$ cat src/rtl/fnd_scan_decoder.sv
// Receive-side monitor for a multiplexed 4-digit 7-segment bus.
// Decodes settled (com, data) samples back to BCD digits and dot flags, then publishes complete frames.
module fnd_scan_decoder #(
    parameter int unsigned SETTLE_CYCLES  = 16,
    parameter int unsigned TIMEOUT_CYCLES = 2_000_000
) (
    input  logic        clk,
    input  logic        reset,
    input  logic [3:0]  i_fnd_com,
    input  logic [7:0]  i_fnd_data,
    output logic [15:0] o_frame_bcd,
    output logic [3:0]  o_frame_dp,
    output logic        o_frame_valid,
    output logic        o_stale,
    output logic        o_seg_err,
    output logic        o_com_err
);

    localparam int unsigned SW = $clog2(SETTLE_CYCLES + 1);
    localparam int unsigned TW = $clog2(TIMEOUT_CYCLES + 1);

    logic [3:0]    r_com_m, r_com_s, r_com_p;
    logic [7:0]    r_data_m, r_data_s, r_data_p;
    logic [SW-1:0] r_settle;
    logic [TW-1:0] r_tmo;
    logic          r_stale;
    logic [15:0]   r_shadow;
    logic [3:0]    r_seen, r_dpacc;
    logic [15:0]   r_frame_bcd;
    logic [3:0]    r_frame_dp;
    logic          r_frame_valid, r_seg_err, r_com_err;

    logic          w_com_chg, w_pair_chg, w_cap;
    logic          w_seg_ok, w_blank, w_dp;
    logic [3:0]    w_val;
    logic          w_pos_ok, w_idle;
    logic [1:0]    w_pos;
    logic [3:0]    w_seen_base, w_dp_base;

    // Two-flop synchronizer plus a copy of the last synced pair for change detection.
    always_ff @(posedge clk or posedge reset) begin
        if (reset) begin
            r_com_m  <= 4'hF;
            r_com_s  <= 4'hF;
            r_com_p  <= 4'hF;
            r_data_m <= 8'hFF;
            r_data_s <= 8'hFF;
            r_data_p <= 8'hFF;
        end else begin
            r_com_m  <= i_fnd_com;
            r_com_s  <= r_com_m;
            r_com_p  <= r_com_s;
            r_data_m <= i_fnd_data;
            r_data_s <= r_data_m;
            r_data_p <= r_data_s;
        end
    end

    assign w_com_chg  = (r_com_s != r_com_p);
    assign w_pair_chg = w_com_chg || (r_data_s != r_data_p);
    // Counter parks one past the capture point so a stable pair is captured only once.
    assign w_cap      = !w_pair_chg && (r_settle == SW'(SETTLE_CYCLES - 1));

    always_ff @(posedge clk or posedge reset) begin
        if (reset) begin
            r_settle <= '0;
        end else if (w_pair_chg) begin
            r_settle <= '0;
        end else if (r_settle < SW'(SETTLE_CYCLES)) begin
            r_settle <= r_settle + SW'(1);
        end
    end

    always_ff @(posedge clk or posedge reset) begin
        if (reset) begin
            r_tmo   <= '0;
            r_stale <= 1'b0;
        end else if (w_com_chg) begin
            r_tmo   <= '0;
            r_stale <= 1'b0;
        end else if (r_tmo != TW'(TIMEOUT_CYCLES)) begin
            r_tmo <= r_tmo + TW'(1);
            if (r_tmo == TW'(TIMEOUT_CYCLES - 1)) begin
                r_stale <= 1'b1;
            end
        end
    end

    // Segment pattern and digit-select decode of the synced sample.
    always_comb begin
        w_seg_ok = 1'b1;
        w_blank  = 1'b0;
        w_val    = 4'd0;
        w_dp     = ~r_data_s[7];
        case (r_data_s[6:0])
            7'h40:   w_val = 4'd0;
            7'h79:   w_val = 4'd1;
            7'h24:   w_val = 4'd2;
            7'h30:   w_val = 4'd3;
            7'h19:   w_val = 4'd4;
            7'h12:   w_val = 4'd5;
            7'h02:   w_val = 4'd6;
            7'h78:   w_val = 4'd7;
            7'h00:   w_val = 4'd8;
            7'h10:   w_val = 4'd9;
            7'h7F:   w_blank = 1'b1;
            default: w_seg_ok = 1'b0;
        endcase

        w_pos_ok = 1'b1;
        w_idle   = 1'b0;
        w_pos    = 2'd0;
        case (r_com_s)
            4'b1110: w_pos = 2'd0;
            4'b1101: w_pos = 2'd1;
            4'b1011: w_pos = 2'd2;
            4'b0111: w_pos = 2'd3;
            4'b1111: begin
                w_idle   = 1'b1;
                w_pos_ok = 1'b0;
            end
            default: w_pos_ok = 1'b0;
        endcase

        w_seen_base = (w_pos == 2'd0) ? 4'b0000 : r_seen;
        w_dp_base   = (w_pos == 2'd0) ? 4'b0000 : r_dpacc;
    end

    // Frame assembly: digit 0 always opens a new frame and publishes the previous one if complete.
    always_ff @(posedge clk or posedge reset) begin
        if (reset) begin
            r_shadow      <= '0;
            r_seen        <= '0;
            r_dpacc       <= '0;
            r_frame_bcd   <= '0;
            r_frame_dp    <= '0;
            r_frame_valid <= 1'b0;
            r_seg_err     <= 1'b0;
            r_com_err     <= 1'b0;
        end else begin
            r_frame_valid <= 1'b0;
            if (w_cap && !w_idle && !w_pos_ok) begin
                r_com_err <= 1'b1;
            end
            if (w_cap && w_pos_ok && !w_seg_ok) begin
                r_seg_err <= 1'b1;
            end
            if (r_stale) begin
                r_seen  <= '0;
                r_dpacc <= '0;
            end else if (w_cap && w_pos_ok && w_seg_ok) begin
                if ((w_pos == 2'd0) && (r_seen == 4'b1111)) begin
                    r_frame_bcd   <= r_shadow;
                    r_frame_dp    <= r_dpacc;
                    r_frame_valid <= 1'b1;
                end
                r_dpacc <= w_dp_base | (4'(w_dp) << w_pos);
                if (w_blank) begin
                    r_seen <= w_seen_base;
                end else begin
                    r_seen                  <= w_seen_base | (4'b0001 << w_pos);
                    r_shadow[w_pos*4 +: 4] <= w_val;
                end
            end
        end
    end

    assign o_frame_bcd   = r_frame_bcd;
    assign o_frame_dp    = r_frame_dp;
    assign o_frame_valid = r_frame_valid;
    assign o_stale       = r_stale;
    assign o_seg_err     = r_seg_err;
    assign o_com_err     = r_com_err;

endmodule

$ cat config.mk
export PLATFORM = ihp-sg13g2
export DESIGN_NAME = fnd_scan_decoder
export DESIGN_NICKNAME = d
export VERILOG_FILES = /design/src/rtl/fnd_scan_decoder.sv
export SDC_FILE = /design/constraint.sdc
export NUM_CORES = 1
export LEC_CHECK = 0
export BUFFER_PORTS_ARGS = -buffer_cell sg13g2_buf_2
export CORE_ASPECT_RATIO = 0.6
export CORE_MARGIN = 20
export CORE_UTILIZATION = 40
export DETAILED_ROUTE_END_ITERATION = 10
export REMOVE_ABC_BUFFERS = 1
export SYNTH_ARGS = -nofsm -noshare
export SYNTH_HDL_FRONTEND = slang
export SYNTH_SLANG_ARGS = --single-unit
$ cat constraint.sdc
create_clock -name clk -period 2.3 [get_ports clk]
set_clock_uncertainty 0.05 [all_clocks]
set_input_delay 0 -clock clk [delete_from_list [all_inputs] [get_ports clk]]
set_output_delay 0 -clock clk [all_outputs]
set_load 0.05 [all_outputs]
$ cat ihp-sg13g2_excerpts/config.mk
# From ihp-sg13g2/config.mk (excerpt)
# A value set with ?= is a default, which the design's own settings replace.
export DONT_USE_CELLS += \
sg13g2_lgcp_1 \
sg13g2_sighold \
sg13g2_slgcp_1 \
sg13g2_dfrbp_2
export IO_PLACER_V ?= Metal2
export IO_PLACER_H ?= Metal3
export MIN_ROUTING_LAYER    ?= Metal2
export MAX_ROUTING_LAYER    ?= Metal5
$ cat ihp-sg13g2_excerpts/tech.lef
# From ihp-sg13g2/lef/sg13g2_tech.lef (excerpt)
LAYER Metal1
  TYPE ROUTING ;
  DIRECTION HORIZONTAL ;
  PITCH 0.42 ;
  WIDTH 0.16 ;
END Metal1
LAYER Metal2
  TYPE ROUTING ;
  DIRECTION VERTICAL ;
  PITCH 0.48 ;
  WIDTH 0.20 ;
END Metal2
LAYER Metal3
  TYPE ROUTING ;
  DIRECTION HORIZONTAL ;
  PITCH 0.42 ;
  WIDTH 0.20 ;
END Metal3
LAYER Metal4
  TYPE ROUTING ;
  DIRECTION VERTICAL ;
  PITCH 0.48 ;
  WIDTH 0.20 ;
END Metal4
LAYER Metal5
  TYPE ROUTING ;
  DIRECTION HORIZONTAL ;
  PITCH 0.42 ;
  WIDTH 0.20 ;
END Metal5
# From ihp-sg13g2/lef/sg13g2_stdcell.lef (excerpt)
SITE CoreSite
  CLASS CORE ;
  SIZE 0.48 BY 3.78 ;
END CoreSite
$ cat ihp-sg13g2_excerpts/setRC.tcl
# From ihp-sg13g2/setRC.tcl (excerpt)
# Resistance in kohm and capacitance in pF, per um of wire. Final timing uses extracted values instead.
set_layer_rc -layer Metal2 -resistance 2.53519E-03 -capacitance 1.69121E-04
set_layer_rc -layer Metal3 -resistance 1.54329E-03 -capacitance 1.82832E-04
set_layer_rc -layer Metal4 -resistance 6.31424E-04 -capacitance 1.66454E-04
set_layer_rc -layer Metal5 -resistance 6.84051E-04 -capacitance 8.57431E-05
set_wire_rc -signal -resistance 2.07259E-03 -capacitance 1.73072E-04
set_wire_rc -clock -resistance 2.48603E-03 -capacitance 1.44812E-04
$ cat ihp-sg13g2_excerpts/cells.lib
/* An excerpt, not the whole library; the values are those that the flow read. It holds, for a
   selection of cell families, the type with the most instances after synthesis. Some cells of the
   worst setup path after layout are included. Delay tables are given for some arcs of that path.
   Everything else is left out. */
/* ihp-sg13g2/lib/sg13g2_stdcell_typ_1p20V_25C.lib */
library (sg13g2_stdcell_typ_1p20V_25C) {
  delay_model : table_lookup;
  capacitive_load_unit (1,pf);
  leakage_power_unit : "1pW";
  time_unit : "1ns";
  voltage_unit : "1V";
  nom_temperature : 25;
  nom_voltage : 1.2;
  operating_conditions (sg13g2_stdcell_typ_1p20V_25C) {
    process : 1;
    temperature : 25;
    voltage : 1.2;
  }
  lu_table_template (TIMING_DELAY_7x7ds1) {
    variable_1 : input_net_transition;
    variable_2 : total_output_net_capacitance;
  }
  cell (sg13g2_buf_1) {
    area : 7.2576;
    pin (X) {
      direction : "output";
      function : "A";
      timing () {
        related_pin : "A";
        timing_sense : positive_unate;
        timing_type : combinational;
        cell_fall (TIMING_DELAY_7x7ds1) {
          index_1 ("0.0186, 0.0966, 0.174, 0.3294, 0.6408, 1.263, 2.5074");
          index_2 ("0.001, 0.0234, 0.039, 0.0648, 0.108, 0.18, 0.3");
          values ( \
            "0.0526983, 0.107891, 0.142774, 0.200168, 0.296146, 0.455843, 0.722237", \
            "0.0854813, 0.142136, 0.177085, 0.234525, 0.330515, 0.491617, 0.756459", \
            "0.105421, 0.163464, 0.198522, 0.256115, 0.352066, 0.511884, 0.778005", \
            "0.132725, 0.194589, 0.229552, 0.287209, 0.383192, 0.54323, 0.809102", \
            "0.16867, 0.237272, 0.27227, 0.32979, 0.425438, 0.585066, 0.851331", \
            "0.212305, 0.292907, 0.329177, 0.387075, 0.482603, 0.641712, 0.908017", \
            "0.262584, 0.362418, 0.402889, 0.463657, 0.559591, 0.719389, 0.985341" \
          );
        }
      }
    }
    pin (A) {
      direction : "input";
      capacitance : 0.00226339;
      rise_capacitance : 0.00229273;
      fall_capacitance : 0.00223405;
    }
  }
  cell (sg13g2_dfrbpq_1) {
    area : 48.9888;
    cell_leakage_power : 510.516;
    pin (Q) {
      direction : "output";
      function : "IQ";
    }
    pin (CLK) {
      direction : "input";
      capacitance : 0.00276968;
      rise_capacitance : 0.00296935;
      fall_capacitance : 0.00253673;
    }
    pin (D) {
      direction : "input";
      capacitance : 0.00141962;
      rise_capacitance : 0.00140953;
      fall_capacitance : 0.00142972;
    }
    pin (RESET_B) {
      direction : "input";
      capacitance : 0.00508666;
      rise_capacitance : 0.00509659;
      fall_capacitance : 0.00507838;
    }
    ff (IQ,IQN) {
      clear : "RESET_B'";
      clocked_on : "CLK";
      next_state : "D";
    }
  }
  cell (sg13g2_inv_1) {
    area : 5.4432;
    cell_leakage_power : 63.0032;
    pin (Y) {
      direction : "output";
      function : "!(A)";
    }
    pin (A) {
      direction : "input";
      capacitance : 0.00286745;
      rise_capacitance : 0.0029192;
      fall_capacitance : 0.00281571;
    }
  }
  cell (sg13g2_mux2_1) {
    area : 18.144;
    cell_leakage_power : 246.339;
    pin (X) {
      direction : "output";
      function : "(!S*A0)+(S*A1)";
    }
    pin (A0) {
      direction : "input";
      capacitance : 0.00278055;
      rise_capacitance : 0.00282301;
      fall_capacitance : 0.00273808;
    }
    pin (A1) {
      direction : "input";
      capacitance : 0.00288461;
      rise_capacitance : 0.0029269;
      fall_capacitance : 0.00284232;
    }
    pin (S) {
      direction : "input";
      capacitance : 0.00505031;
      rise_capacitance : 0.00509659;
      fall_capacitance : 0.00500403;
    }
  }
  cell (sg13g2_nor2_1) {
    area : 7.2576;
    cell_leakage_power : 82.9235;
    pin (Y) {
      direction : "output";
      function : "!(A+B)";
    }
    pin (A) {
      direction : "input";
      capacitance : 0.00304068;
      rise_capacitance : 0.00301218;
      fall_capacitance : 0.00306918;
    }
    pin (B) {
      direction : "input";
      capacitance : 0.00291906;
      rise_capacitance : 0.00299277;
      fall_capacitance : 0.00284534;
    }
  }
  cell (sg13g2_or4_1) {
    area : 14.5152;
    pin (X) {
      direction : "output";
      function : "(A+B+C+D)";
      timing () {
        related_pin : "D";
        timing_sense : positive_unate;
        timing_type : combinational;
        cell_fall (TIMING_DELAY_7x7ds1) {
          index_1 ("0.0186, 0.0966, 0.174, 0.3294, 0.6408, 1.263, 2.5074");
          index_2 ("0.001, 0.0234, 0.039, 0.0648, 0.108, 0.18, 0.3");
          values ( \
            "0.140717, 0.227439, 0.269335, 0.331066, 0.429531, 0.590212, 0.856676", \
            "0.166576, 0.253652, 0.295168, 0.357419, 0.455544, 0.61642, 0.883114", \
            "0.190548, 0.278023, 0.319844, 0.382225, 0.48088, 0.641735, 0.908405", \
            "0.228767, 0.317814, 0.359922, 0.422907, 0.522306, 0.683671, 0.950641", \
            "0.28448, 0.377771, 0.420189, 0.482628, 0.582711, 0.744735, 1.0125", \
            "0.356484, 0.462667, 0.506908, 0.571073, 0.669032, 0.830473, 1.09893", \
            "0.458188, 0.582065, 0.629707, 0.696459, 0.79715, 0.960207, 1.22607" \
          );
        }
      }
    }
    pin (A) {
      direction : "input";
      capacitance : 0.00258785;
      rise_capacitance : 0.00260102;
      fall_capacitance : 0.00257468;
    }
    pin (B) {
      direction : "input";
      capacitance : 0.00249715;
      rise_capacitance : 0.00253225;
      fall_capacitance : 0.00246206;
    }
    pin (C) {
      direction : "input";
      capacitance : 0.00246439;
      rise_capacitance : 0.00251537;
      fall_capacitance : 0.00241342;
    }
    pin (D) {
      direction : "input";
      capacitance : 0.00238229;
      rise_capacitance : 0.00248657;
      fall_capacitance : 0.00227801;
    }
  }
}
Word level (Yosys, flattened, before mapping)
Index checks and enable logic that the tools add are counted.
{"block": "word_totals", "ff_bits": 110, "inputBits": 14, "elab_cells": 98}
{"block": "op_classes", "n_addsub": 3, "magnitude_cmp": 1, "eq_ne": 21, "shift": 4, "muxes": 24, "bitwise": 5, "n_reduce_logical": 23}
{"operator": "$mux W21", "count": 2}
{"operator": "$pmux W4 S9", "count": 1}
{"operator": "$neg A4 Y34", "count": 1}
{"operator": "$shift A4 B34 Y16 const A", "count": 1}
{"operator": "$shiftx A4 B34 Y16", "count": 1}
{"operator": "$eq A7 B7 Y1 const B", "count": 4}
{"operator": "$mux W4", "count": 7}
{"operator": "$add A21 B1 Y21 const B", "count": 1}
{"operator": "$eq A21 B21 Y1 const B", "count": 1}
{"operator": "$eq A7 B5 Y1 const B", "count": 3}
{"operator": "$ne A21 B21 Y1 const B", "count": 1}
{"operator": "$eq A4 B4 Y1 const B", "count": 5}
{"operator": "$bwmux W16", "count": 1}
{"operator": "$eq A7 B6 Y1 const B", "count": 2}
{"operator": "$reduce_or A11 Y1", "count": 1}
{"operator": "$mux W1", "count": 10}
{"operator": "$mux W5", "count": 2}
{"operator": "$ne A8 B8 Y1", "count": 1}
{"operator": "$or A4 B4 Y4", "count": 2}
{"operator": "$reduce_bool A2 Y1", "count": 4}
{"operator": "$eq A7 B2 Y1 const B", "count": 1}
{"operator": "$logic_and A1 B1 Y1", "count": 7}
{"operator": "$logic_not A7 Y1", "count": 1}
{"operator": "$pmux W2 S3", "count": 1}
{"operator": "14 further kinds", "count": 20}

Depth between registers and ports, before layout
{"block": "logic_depth", "depth_word": 8, "ltp_mapped": 9, "ltp_nobuf": 6}

Worst setup path before layout
Ideal clock, no wire load.
{"block": "synth_timing", "kind": "register to register", "startpoint": "register r_com_s[2]", "endpoint": "register r_frame_bcd[0] (netlist: o_frame_bcd[0])", "t_arrival_ps": 1348, "t_required_ps": 2127, "slack_ps": 778, "path_stages_with_launch": 8, "n_path_buf": 2, "synth_period_minus_slack_ps": 1522, "path_cell_list": "dfrbpq_1 xnor2_1 nand4_1 or3_1 buf_2 nor4_2 buf_8 mux2_1"}
{"block": "synth_via", "elab_chain_cells": 7, "word_cells_on_any_way": 16}
{"item": "start: declaration", "line_no": "22", "text": "logic [3:0] r_com_m, r_com_s, r_com_p;"}
{"item": "start signal: assignment", "line_no": "51", "text": "r_com_s <= r_com_m;"}
{"item": "branches (longest 6 deep; another with $eq A4 B3 Y1)"}
{"item": "$reduce_and A3 Y1 (no line) (*)"}
{"item": "end signal: assignment", "line_no": "153", "text": "r_frame_bcd <= r_shadow;"}
{"item": "end: declaration", "line_no": "29", "text": "logic [15:0] r_frame_bcd;"}
Mark *: on every way between the ends.
A chain may end at the register's enable or synchronous reset.

Final worst setup path
{"block": "layout_timing", "startpoint": "register r_data_s[0]", "endpoint": "register r_frame_bcd[0] (netlist: o_frame_bcd[0])"}
{"block": "layout_via", "elab_chain_cells": 7, "word_cells_on_any_way": 20}
{"item": "start: declaration", "line_no": "23", "text": "logic [7:0] r_data_m, r_data_s, r_data_p;"}
{"item": "start signal: assignment", "line_no": "54", "text": "r_data_s <= r_data_m;"}
{"item": "branches (longest 5 deep; another with $reduce_or A11 Y1)"}
{"item": "$logic_and A1 B1 Y1 (*)", "line_no": "151", "text": "end else if (w_cap && w_pos_ok && w_seg_ok) begin"}
{"item": "$reduce_and A3 Y1 (no line) (*)"}
Marked as above.

Use of the excerpt's cells after synthesis
{"cell_type": "dfrbpq_1", "count": 110, "area_um2": 5388.8}
{"cell_type": "nor2_1", "count": 39, "area_um2": 283.0}
{"cell_type": "mux2_1", "count": 32, "area_um2": 580.6}
{"cell_type": "inv_1", "count": 25, "area_um2": 136.1}
{"cell_type": "buf_1", "count": 3, "area_um2": 21.8}
{"cell_type": "or4_1", "count": 1, "area_um2": 14.5}
{"cell_type": "other types (27)", "count": 170, "area_um2": 1984.9}
{"cell_type": "total", "count": 380, "area_um2": 8409.7}

Worst setup path after layout, arc by arc
Loads are pin plus wire capacitance. Wire resistance can move a delay away from a plain table lookup.
{"block": "layout_launch", "kind": "register to register", "launch_clock_arrival_ns": 0.2924}
{"cell_type": "dfrbpq_1", "pins": "CLK -> Q", "edge_in_out": "rise -> fall", "wire_delay_in_ns": 0.0000, "input_slew_ns": 0.0281, "fanout": 4, "load_pF": 0.0141, "cell_delay_ns": 0.1909, "t_out_ns": 0.4832}
{"cell_type": "buf_1", "pins": "A -> X", "edge_in_out": "fall -> fall", "wire_delay_in_ns": 0.0002, "input_slew_ns": 0.0514, "fanout": 6, "load_pF": 0.0237, "cell_delay_ns": 0.1228, "t_out_ns": 0.6062}
{"cell_type": "or4_1", "pins": "D -> X", "edge_in_out": "fall -> fall", "wire_delay_in_ns": 0.0002, "input_slew_ns": 0.0798, "fanout": 1, "load_pF": 0.0035, "cell_delay_ns": 0.1707, "t_out_ns": 0.7772}
{"cell_type": "nor4_1", "pins": "D -> Y", "edge_in_out": "fall -> rise", "wire_delay_in_ns": 0.0000, "input_slew_ns": 0.0431, "fanout": 3, "load_pF": 0.0181, "cell_delay_ns": 0.2849, "t_out_ns": 1.0621}
{"cell_type": "nor4_2", "pins": "D -> Y", "edge_in_out": "rise -> fall", "wire_delay_in_ns": 0.0003, "input_slew_ns": 0.3491, "fanout": 7, "load_pF": 0.0352, "cell_delay_ns": 0.1795, "t_out_ns": 1.2418}
{"cell_type": "nor4_2", "pins": "B -> Y", "edge_in_out": "fall -> rise", "wire_delay_in_ns": 0.0005, "input_slew_ns": 0.1362, "fanout": 7, "load_pF": 0.0606, "cell_delay_ns": 0.4996, "t_out_ns": 1.7420}
{"cell_type": "buf_2", "pins": "A -> X", "edge_in_out": "rise -> rise", "wire_delay_in_ns": 0.0014, "input_slew_ns": 0.5509, "fanout": 4, "load_pF": 0.0272, "cell_delay_ns": 0.2350, "t_out_ns": 1.9784}
{"cell_type": "mux2_1", "pins": "S -> X", "edge_in_out": "rise -> fall", "wire_delay_in_ns": 0.0001, "input_slew_ns": 0.0788, "fanout": 1, "load_pF": 0.0044, "cell_delay_ns": 0.1744, "t_out_ns": 2.1529}
{"block": "layout_path_end", "t_arrival_ns": 2.1529, "t_required_ns": 2.4250, "slack_ns": 0.2721}

==> flow_summary_export.csv <==
group,metric,value,unit
outcome,status,"finished with violations",
outcome,violations,"hold timing, fanout limit",
detailed_routing,drt_iter0_markers,209,
place,place_ws,284,ps
clocking,cts_buffers,17,
power_and_ir_drop,peakVddDrop,0.00823,V
finish,fin_nets,486,
finish,drive_above_1_share,14.4,%
clocking,cts_tree,"done",
die,ios,38,
power_and_ir_drop,totalPowerFinal,4.26,mW
critical_path,crit_arrival,2150,ps
timing,hold_viol,3,
clocking,cts.sinks,110,
logic_synthesis,synth_top_area_share,64.1,%
critical_path,cp.required,2420,ps
hold_path,holdCritPathClass,"input pin to async pin",
timing,finalSetupViolCount,0,
global_route,grt_usage,4.90,%
place,post-dp-hpwl,9150,um
finish,nFillCells,1118,
global_route,grt_pass1_wl,19500,um
timing,period_share,88.2,%
clocking,htreeDepth,4,
logic_synthesis,postSynthCellCount,380,
critical_path,start_kind,"flop",
critical_path,worst-path-max-fanout,7,
logic_synthesis,synthMuxAreaShare,7.85,%
finish,final_util,48.0,%
logic_synthesis,synth-compound-area-share,2.63,%
power_and_ir_drop,combinationalPowerShare,2.3,%
place,io_buffers,37,
logic_synthesis,synthXorXnorAreaFrac,6.56,%
clocking,cts_setup_buffers,0,
global_route,first_global_vias,3100,
power_and_ir_drop,p_sw_share,13.6,%
clocking,cts_max_path_buffers,2,
finish,multiInputGateArea,2690,um2
logic_synthesis,ys_seq_area_share,64.1,%
detailed_routing,drt_wl_total,12200,um
logic_synthesis,yosysMostFrequentCell,"dfrbpq_1",
timing,slew-limit-headroom,78.0,%
die,die-area,34600,um2
place,place_area,8860,um2
detailed_routing,vias,2823,
die,start_util,41.1,%
timing,worst_slew_pin_slew,551,ps
die,die_h,152,um
timing,rsz0062_at_grt,"no",
power_and_ir_drop,intPower,3.68,mW
finish,final_area,9820,um2
die,die-width,227,um
logic_synthesis,synth_ff_type,"dfrbpq_1",
timing,maxSlewViolCount,0,
die,core-area,20500,um2
timing,drv_fanout,1,
global_route,grt_max_degree,17,
logic_synthesis,ys_top_cells_by_area,"dfrbpq_1, mux2_1, xnor2_1",
detailed_routing,ant_nets,0,
clocking,root_buffer,"buf_8",
clocking,insertion_delay,290,ps
logic_synthesis,synthesis.area,8410,um2
logic_synthesis,synth_seq_cells,110,
power_and_ir_drop,p_leak,733,nW
place,gp_congestion,0.488,
detailed_routing,routedWlPerCell,25.9,um
global_route,antenna_found_initial,0,
detailed_routing,drc,0,
logic_synthesis,yosys.area_share.simple,15.0,%
clocking,cts_resized,0,
timing,period_needed,2030,ps
critical_path,critPathKind,"flop to flop",
power_and_ir_drop,seqPwrFrac,61.3,%
logic_synthesis,syn_area_per_cell,22.1,um2
power_and_ir_drop,power.density,434,nW/um2
logic_synthesis,yosysUniqueCellTypes,33,
power_and_ir_drop,pwr-share-clk,36.5,%
logic_synthesis,yosysTopAreaCell,"dfrbpq_1",
timing,whs,-6.26,ps
finish,area_growth,16.8,%
finish,seq_area,5390,um2
power_and_ir_drop,p_sw,0.580,mW
global_route,grt-ovfl-total,0,
logic_synthesis,ys_warn_count,1,
timing,max_freq,493,MHz
clocking,cts.clk_slew.worst_paths,30,ps
logic_synthesis,synth_comb_area_leader,"simple AND/OR/NAND/NOR gates",
critical_path,endpoint_kind,"flop",
flow_run,drv_cap,0,
detailed_routing,firstDrtPassIters,4,
detailed_routing,vias_per_cell,5.98,
die,rows,29,
finish,antenna_cells,0,
timing,setup_ws,272,ps
logic_synthesis,synth_common_cells,"dfrbpq_1, nor2_1, mux2_1",
die,nWellTaps,0,
power by group through the flow:
stage,sequential (mW),combinational [mW],clock [mW]
5_1_grt,2.61,0.107,1.65
6_report,2.61,0.0968,1.55
2_1_floorplan,2.64,0.0518,0
4_1_cts,2.61,0.0970,1.59
3_5_place_dp,2.64,0.0847,0
3_3_place_gp,2.63,0.0831,0
path summary, 6_finish.rpt:
path / start / to / slack [ps] / cells past startpoint
setup / recovery: r_data_s[0]$_DFF_PP1_ / o_frame_bcd[0]$_DFFE_PP0P_ / 270 / 7
hold / removal: reset / r_dpacc[2]$_DFFE_PP0P_ / -6 / 2
setup reg to reg: r_data_s[0]$_DFF_PP1_ / o_frame_bcd[0]$_DFFE_PP0P_ / 270 / 7
hold reg to reg: r_data_m[1]$_DFF_PP1_ / r_data_s[1]$_DFF_PP1_ / 140 / 0
max in group asynchronous: reset / o_frame_bcd[3]$_DFFE_PP0P_ / 1470 / 5
min in group clk: i_fnd_data[7] / r_data_m[7]$_DFF_PP1_ / 120 / 3
routing by layer:
| metal | wire length, um | track usage (%) |
|---|---|---|
| Metal3 | 5820 | 8.52 |
| Metal4 | 135 | 0 |
| Metal2 | 6300 | 11.4 |
| Metal5 | 0 | 0 |
state kept, by name (all words and copies together) (netlist names), 4 cells and up:
register and count:
o_frame_bcd 16, o_frame_dp 4, r_com_m 4, r_com_p 4
r_com_s 4, r_data_m 8, r_data_p 8, r_data_s 8
r_dpacc 4, r_seen 4, r_settle 5, r_shadow 16
r_tmo 21
repair_timing:
action,in CTS,in global routing
hold buffers,12,0
hold endpoints to repair,12,0
setup endpoints to repair,0,0
cell families after synthesis:
kind of cell / after synthesis
buffers and inverters: 39
AOI/OAI and AO/OA: 23
xor gates and xnor gates: 38
muxes: 36
DFF: 110
and+or+nand+nor: 134
layout make-up:
type	count	area share, %
inverters	25	1.39
clock buffers	17	7.63
repair buffers	87	8.59
clock inverters	2	0.111
multi-input cells	231	27.4
flip-flops and latches	110	54.9
layout by cell type (no fill, tap or decap), drive strengths merged:
cell / synthesis / routed
nand2b: 7 / 7
mux2: 36 / 36
a21oi: 7 / 7
nand4: 17 / 17
a221oi: 1 / 1
xnor2: 22 / 22
and4: 3 / 3
o21ai: 12 / 12
nand3b: 4 / 4
nor2b: 7 / 7
or3: 1 / 1
nor4: 10 / 10
nand3: 14 / 14
nor3: 9 / 9
nor2: 39 / 39
and3: 1 / 1
or4: 2 / 2
dlygate4sd3: 0 / 12
buf: 14 / 92
nand2: 17 / 17
inv: 25 / 27
xor2: 16 / 16
a22oi: 2 / 2
or2: 1 / 1
a21o: 1 / 1
dfrbpq: 110 / 110
and2: 2 / 2
per-stage QoR:
stage	std cells	TNS, ps
detailed placement	441	0
finish	472	0
global placement	441	0
floorplan	366	-5140
CTS	472	0
global route	472	0
critical path: stages, from the launching register on:
cell      delay (ps)
dfrbpq_1         190
buf_1            120
or4_1            170
nor4_1           280
nor4_2           180
nor4_2           500
buf_2            230
mux2_1           170
Power figures use the tool's default switching activity.
